`config.mk`:
```
export PLATFORM = ihp-sg13g2
export DESIGN_NAME = memoria_dados_resp_flat
export DESIGN_NICKNAME = d
export VERILOG_FILES = /design/src/rtl/memoria_pkg.sv /design/src/rtl/memoria_dados_resp_if.sv /design/src/rtl/ram_dados_sinc.sv /design/src/rtl/memoria_dados_resp.sv /design/src/flat_wrapper.sv
export SDC_FILE = /design/constraint.sdc
export NUM_CORES = 2
export LEC_CHECK = 0
export BUFFER_PORTS_ARGS = -buffer_cell sg13g2_buf_2
export CORE_ASPECT_RATIO = 0.5
export CORE_MARGIN = 25
export CORE_UTILIZATION = 55
export DETAILED_ROUTE_END_ITERATION = 8
export HOLD_SLACK_MARGIN = 0.12
export PLACE_DENSITY = 0.8
export SLEW_MARGIN = 20
export SYNTH_ARGS = -nofsm -noshare
export SYNTH_HDL_FRONTEND = slang
export SYNTH_SLANG_ARGS = --single-unit
```
`constraint.sdc`:
```
create_clock -name Clock -period 1.6 [get_ports Clock]
set_clock_uncertainty 0.1 [all_clocks]
set_input_delay 0.08 -clock Clock [delete_from_list [all_inputs] [get_ports Clock]]
set_output_delay 0.08 -clock Clock [all_outputs]
set_load 0.05 [all_outputs]
```
`src/rtl/memoria_pkg.sv`:
```
// Shared definitions for the nRisc data-memory responder: FSM states,
// default port address and the wait-counter width.
package memoria_pkg;

    typedef enum logic [1:0] {
        OCIOSO   = 2'd0,
        ESPERA   = 2'd1,
        RESPONDE = 2'd2,
        RETORNO  = 2'd3
    } estado_t;

    localparam logic [7:0] END_PORTA_PADRAO = 8'hFF;
    localparam int         LARG_CONT        = 4;

    // True when the address is neither the output port nor backed by RAM.
    function automatic logic fora_de_faixa(input logic [7:0] endereco,
                                           input logic [7:0] porta,
                                           input int         profundidade);
        return (endereco != porta) && (32'(endereco) >= 32'(profundidade));
    endfunction

endpackage

```
`src/rtl/memoria_dados_resp_if.sv`:
```
// Data-port bundle between the nRisc core (master) and the memory responder (slave).
interface memoria_dados_resp_if;

    logic       LerMem;
    logic       EscMem;
    logic [7:0] EndMemDados;
    logic [7:0] DadoEscritoMem;
    logic [7:0] DadoLidoMem;
    logic       Pronto;
    logic       Ocupado;
    logic       Erro;
    logic [7:0] SaidaPorta;

    modport master (
        output LerMem, EscMem, EndMemDados, DadoEscritoMem,
        input  DadoLidoMem, Pronto, Ocupado, Erro, SaidaPorta
    );

    modport slave (
        input  LerMem, EscMem, EndMemDados, DadoEscritoMem,
        output DadoLidoMem, Pronto, Ocupado, Erro, SaidaPorta
    );

endinterface

```
`src/rtl/ram_dados_sinc.sv`:
```
// Synchronous-write, registered-read byte array. Contents and read port are not reset;
// the read register only changes on an enabled read.
module ram_dados_sinc #(
    parameter int PROFUNDIDADE = 256,
    parameter int LARG_END     = $clog2(PROFUNDIDADE)
) (
    input  logic                clk,
    input  logic                en,
    input  logic                we,
    input  logic [LARG_END-1:0] endereco,
    input  logic [7:0]          din,
    output logic [7:0]          dout
);

    logic [7:0] mem_r [PROFUNDIDADE];
    logic [7:0] dout_r;

    // Single port: a write leaves the last read value on dout untouched.
    always_ff @(posedge clk) begin
        if (en) begin
            if (we) begin
                mem_r[endereco] <= din;
            end else begin
                dout_r <= mem_r[endereco];
            end
        end
    end

    assign dout = dout_r;

endmodule

```
`src/rtl/memoria_dados_resp.sv`:
```
// nRisc data-memory responder: latches a request, waits ESPERAS cycles, then performs
// the RAM / output-port access and pulses Pronto, followed by one dead cycle.
module memoria_dados_resp import memoria_pkg::*; #(
    parameter int         PROFUNDIDADE = 256,
    parameter int         ESPERAS      = 2,
    parameter logic [7:0] END_PORTA    = END_PORTA_PADRAO
) (
    input  logic                 Clock,
    input  logic                 ResetN,
    memoria_dados_resp_if.slave  bus
);

    localparam int                   LARG_END = $clog2(PROFUNDIDADE);
    localparam logic [LARG_CONT-1:0] CARGA    = LARG_CONT'(ESPERAS);

    estado_t              estado_r;
    logic [LARG_CONT-1:0] cont_r;
    logic [7:0]           end_r;
    logic [7:0]           dado_r;
    logic [7:0]           saida_r;
    logic [7:0]           lido_r;
    logic                 ler_r;
    logic                 esc_r;
    logic                 usa_ram_r;
    logic                 pronto_r;
    logic                 ocupado_r;
    logic                 erro_r;

    logic                 ambos_s;
    logic                 porta_s;
    logic                 fora_s;
    logic                 ram_ok_s;
    logic                 ram_en_s;
    logic [7:0]           ram_dout_s;

    // Classify the latched request; the categories are mutually exclusive.
    always_comb begin
        ambos_s  = 1'b0;
        porta_s  = 1'b0;
        fora_s   = 1'b0;
        ram_ok_s = 1'b0;
        if (ler_r && esc_r) begin
            ambos_s = 1'b1;
        end else if (end_r == END_PORTA) begin
            porta_s = 1'b1;
        end else if (fora_de_faixa(end_r, END_PORTA, PROFUNDIDADE)) begin
            fora_s = 1'b1;
        end else begin
            ram_ok_s = 1'b1;
        end
    end

    assign ram_en_s = ram_ok_s && (estado_r == RESPONDE);

    ram_dados_sinc #(
        .PROFUNDIDADE (PROFUNDIDADE),
        .LARG_END     (LARG_END)
    ) u_ram (
        .clk      (Clock),
        .en       (ram_en_s),
        .we       (esc_r),
        .endereco (end_r[LARG_END-1:0]),
        .din      (dado_r),
        .dout     (ram_dout_s)
    );

    // Access sequencer with registered handshake outputs and the port register.
    always_ff @(posedge Clock or negedge ResetN) begin
        if (!ResetN) begin
            estado_r  <= OCIOSO;
            cont_r    <= '0;
            end_r     <= 8'h00;
            dado_r    <= 8'h00;
            saida_r   <= 8'h00;
            lido_r    <= 8'h00;
            ler_r     <= 1'b0;
            esc_r     <= 1'b0;
            usa_ram_r <= 1'b0;
            pronto_r  <= 1'b0;
            ocupado_r <= 1'b0;
            erro_r    <= 1'b0;
        end else begin
            pronto_r <= 1'b0;
            erro_r   <= 1'b0;
            case (estado_r)
                OCIOSO: begin
                    if (bus.LerMem || bus.EscMem) begin
                        end_r     <= bus.EndMemDados;
                        dado_r    <= bus.DadoEscritoMem;
                        ler_r     <= bus.LerMem;
                        esc_r     <= bus.EscMem;
                        cont_r    <= CARGA;
                        ocupado_r <= 1'b1;
                        estado_r  <= (ESPERAS == 0) ? RESPONDE : ESPERA;
                    end else begin
                        ocupado_r <= 1'b0;
                    end
                end
                ESPERA: begin
                    if (cont_r <= 4'd1) begin
                        cont_r   <= 4'd0;
                        estado_r <= RESPONDE;
                    end else begin
                        cont_r <= cont_r - 4'd1;
                    end
                end
                RESPONDE: begin
                    pronto_r <= 1'b1;
                    erro_r   <= ambos_s || fora_s;
                    estado_r <= RETORNO;
                    // A RAM read lands in ram_dout_s on this same edge.
                    if (porta_s && esc_r) begin
                        saida_r <= dado_r;
                    end else if (porta_s) begin
                        lido_r    <= saida_r;
                        usa_ram_r <= 1'b0;
                    end else if (fora_s && ler_r) begin
                        lido_r    <= 8'h00;
                        usa_ram_r <= 1'b0;
                    end else if (ram_ok_s && ler_r) begin
                        usa_ram_r <= 1'b1;
                    end else begin
                        usa_ram_r <= usa_ram_r;
                    end
                end
                RETORNO: begin
                    ocupado_r <= 1'b0;
                    estado_r  <= OCIOSO;
                end
                default: begin
                    ocupado_r <= 1'b0;
                    estado_r  <= OCIOSO;
                end
            endcase
        end
    end

    assign bus.DadoLidoMem = usa_ram_r ? ram_dout_s : lido_r;
    assign bus.Pronto      = pronto_r;
    assign bus.Ocupado     = ocupado_r;
    assign bus.Erro        = erro_r;
    assign bus.SaidaPorta  = saida_r;

endmodule

```
`src/flat_wrapper.sv`:
```
// flat-port wrapper written by rule: the top's interface ports become plain ports
module memoria_dados_resp_flat import memoria_pkg::*;
#(
    parameter int         PROFUNDIDADE = 256,
    parameter int         ESPERAS      = 2,
    parameter logic [7:0] END_PORTA    = END_PORTA_PADRAO
)
  (Clock, ResetN, bus_LerMem, bus_EscMem, bus_EndMemDados, bus_DadoEscritoMem, bus_DadoLidoMem, bus_Pronto, bus_Ocupado, bus_Erro, bus_SaidaPorta);
  memoria_dados_resp_if bus_i ();
  input  logic Clock;
  input  logic ResetN;
  input wire logic [$bits(bus_i.LerMem)-1:0] bus_LerMem;
  input wire logic [$bits(bus_i.EscMem)-1:0] bus_EscMem;
  input wire logic [$bits(bus_i.EndMemDados)-1:0] bus_EndMemDados;
  input wire logic [$bits(bus_i.DadoEscritoMem)-1:0] bus_DadoEscritoMem;
  output wire logic [$bits(bus_i.DadoLidoMem)-1:0] bus_DadoLidoMem;
  output wire logic [$bits(bus_i.Pronto)-1:0] bus_Pronto;
  output wire logic [$bits(bus_i.Ocupado)-1:0] bus_Ocupado;
  output wire logic [$bits(bus_i.Erro)-1:0] bus_Erro;
  output wire logic [$bits(bus_i.SaidaPorta)-1:0] bus_SaidaPorta;
  assign bus_i.LerMem = bus_LerMem;
  assign bus_i.EscMem = bus_EscMem;
  assign bus_i.EndMemDados = bus_EndMemDados;
  assign bus_i.DadoEscritoMem = bus_DadoEscritoMem;
  assign bus_DadoLidoMem = bus_i.DadoLidoMem;
  assign bus_Pronto = bus_i.Pronto;
  assign bus_Ocupado = bus_i.Ocupado;
  assign bus_Erro = bus_i.Erro;
  assign bus_SaidaPorta = bus_i.SaidaPorta;
  memoria_dados_resp #(.PROFUNDIDADE(PROFUNDIDADE), .ESPERAS(ESPERAS), .END_PORTA(END_PORTA)) u_core (.Clock(Clock), .ResetN(ResetN), .bus(bus_i));
endmodule
```
==> metrics.cfg <==
[logic_synthesis]
synth_area_leaders = dfrbpq_1 56%, mux2_1 21%, mux4_1 10%
netlist_instances = 6626
ys_types = 36
yosysTopAreaCell = dfrbpq_1
syn_area_um2 = 182200
avgSynthCellArea_um2 = 27.50
synth-seq-cells = 2092
yosysWarnings = 2
seq_area_frac_synth = 0.5624
yosysTopAreaCellShare = 0.5624

[sta]
max_freq_mhz = 444.0
maxSlewViolCount = 0
period_share = 1.408
finalSetupViolCount = 2065
finalHoldWorstSlack_ns = 0.1875
slew-limit-headroom = 0.8085
worstMarginPinSlew_ns = 0.4801
fin_setup_tns_ns = -543.05
hold_viol_final = 0
rsz0062_at_grt = yes
finalCriticalPeriod_ns = 2.252
worst_slack_ns = -0.6524
drv_fanout = 0

[place]
port_buffers = 38
dp_cells = 9609
hpwl_um = 322400
gp_congestion = 0.5837

[global_routing]
grt_max_degree = 9
grt_use_total = 0.1365
grt_pass1_wl_um = 611700
antenna_found_initial = 1
gr-total-overflow = 0
grt_pass1_vias = 68190

[detailed_routing]
dr_wl_metal3_um = 204100
finalWirelength_um = 437800
dr.pass1.iters = 5
drt_iter0_drc = 5092
drt-metal2-wl_um = 206200
num_vias = 65440
vias_per_cell = 6.485
drc_errors = 0
drt-wirelength-per-cell_um = 43.39
antenna_left = 0
metal4_length_um = 22780

[setup_path]
startpoint = u_core.end_r[2]
required_ns = 1.80
cp-end-kind = flop
timing.rr.end = u_core.u_ram.dout[7]
arrival_ns = 2.45
crit_type = reg2reg
timing.rr.start = u_core.end_r[2]
start_kind = flop
rrSetupSlack_ns = -0.65
worstRegToRegCells = 9
path_max_fanout = 5

[pwr]
ir_drop_mv = 17.80
leakage_nw = 8362
power.density_nw_per_um2 = 767.3

[cells_and_area]
final_nets = 10070
fillers = 12180
antenna_cells = 0
area_growth_pct = 26.68
drive_gt1_frac = 0.1848
stdcell_count = 10090

[status]
status = finished with violations
violations = setup timing

[cts]
path_clk_slew_ns = 0.03
insertion_delay_ns = 0.44
cts_root_buf = buf_16
h-tree-depth = 6
cts.sinks = 2092
cts_buffers = 335
cts_tree = built
cts_buffer_depth = 4

[die]
die_h_um = 457.0
tap-cell-count = 0
dieArea_um2 = 394900
fp.coreArea_um2 = 328900
row_count = 107
die_w_um = 864.0
boundaryPins = 39
start_util = 0.5541

[min_path]
hold_end = u_core.cont_r[3]
min_path_type = reg2reg
hold_start = u_core.cont_r[3]
hold_depth = 1

[flow_run]
maxCapViolCount = 0

## sequential cells by signal (all words and copies together), names as in the netlist
| register | flops |
|---|---|
| u_core.u_ram.mem_r | 2040 |
| u_core.bus.SaidaPorta | 8 |
| u_core.dado_r | 8 |
| u_core.end_r | 8 |
| u_core.lido_r | 8 |
| u_core.u_ram.dout | 8 |
| u_core.cont_r | 4 |
| u_core.estado_r | 2 |
| u_core.bus.Erro | 1 |
| u_core.bus.Ocupado | 1 |
| u_core.bus.Pronto | 1 |
| u_core.esc_r | 1 |
| u_core.ler_r | 1 |
| u_core.usa_ram_r | 1 |
## worst max-delay path by stage
stage                           endpoint  slack [ns]
floorplan           u_core.u_ram.dout[3]        0.05
global placement    u_core.u_ram.dout[3]       -0.79
detailed placement  u_core.u_ram.dout[2]       -0.78
CTS                 u_core.u_ram.dout[6]       -0.56
global route        u_core.u_ram.dout[6]       -0.60
finish              u_core.u_ram.dout[7]       -0.65
## critical path, cell delays in order (launching register included)
cell and delay, ns:
dfrbpq_1 0.26, buf_2 0.15, nor2b_1 0.33, and3_1 0.33, nand3_1 0.35, and2_1 0.24
nand4_1 0.11, buf_2 0.12, nor4_2 0.04, a22oi_1 0.10
## power by group
part	internal, mW	switching, mW	total (mW)
clock network	34.2	17.0	51.3
registers	74.3	1.21	75.5
logic	26.1	24.3	50.4
total	135	42.5	177
## per-stage QoR
step / setup WS, ns / instance area, µm² / total power [mW] / util
final: -0.6524 / 230800 / 177.1 / 0.7019
after global routing: -0.6027 / 230800 / 180.3 / 0.7019
after CTS: -0.5620 / 229800 / 174.4 / 0.6986
after detailed placement: -0.7760 / 207900 / 122.3 / 0.6322
after global placement: -0.7898 / 207900 / 121.8 / 0.6322
after floorplan: 0.04752 / 197100 / 104.8 / -
## cell usage after synthesis (all sizes together)
master	number
nor3	29
a21o	9
o21ai	110
a22oi	126
mux2	2121
tiehi	1
nand2	334
and2	38
nor2b	25
nor4	10
nand3	72
nand4	23
nor2	76
nand3b	6
or3	1
mux4	493
inv	17
buf	818
nand2b	91
and3	8
a221oi	45
dfrbpq	2092
a21oi	63
or2	6
and4	12
## repair_timing
action,CTS,global route
endpoints found under the setup margin,2065,2074
pin swaps,111,81
resized for setup,511,128
cloned,0,0
setup buffers,38,44
endpoints found under the hold margin,42,0
hold buffers,42,0
## placed cells by master, fill, tap and decap left out, types with 53 or more instances in the layout
master and count:
mux2_1 2114, dfrbpq_1 2088, tiehi 2048, buf_1 683, buf_8 591, mux4_1 493, buf_16 446, buf_2 308
nand2_2 266, buf_4 164, a22oi_1 126, o21ai_1 110, nand2b_1 89, nand3_1 72, nand2_1 68, a21oi_1 53
## final cells by class
type / instances / area (µm²) / area share
Multi-Input combinational cell: 3698 / 68380 / 0.2962
Tie cell: 2048 / 14860 / 0.06439
Clock inverter: 1 / 10.89 / 0.00004716
Inverter: 17 / 101.6 / 0.0004402
Clock buffer: 377 / 17100 / 0.07408
Sequential cell: 2092 / 102500 / 0.4440
Timing Repair Buffer: 1857 / 27890 / 0.1208
## layer usage
metal,global-route usage,vias up,share of wire
Metal1,-,31210,-
Metal2,0.3061,31490,0.47
Metal3,0.2351,2573,0.47
Metal4,0.007584,163,0.052
Metal5,0.003735,-,0.011
## cell families after synthesis
family,synth area share
other,0.00003983
buffers and inverters,0.06640
AO/OA/AOI/OAI,0.02033
AND/OR/NAND/NOR,0.03651
flip-flops,0.5624
multiplexers,0.3143
No activity file was read; power rests on OpenSTA's default activity.
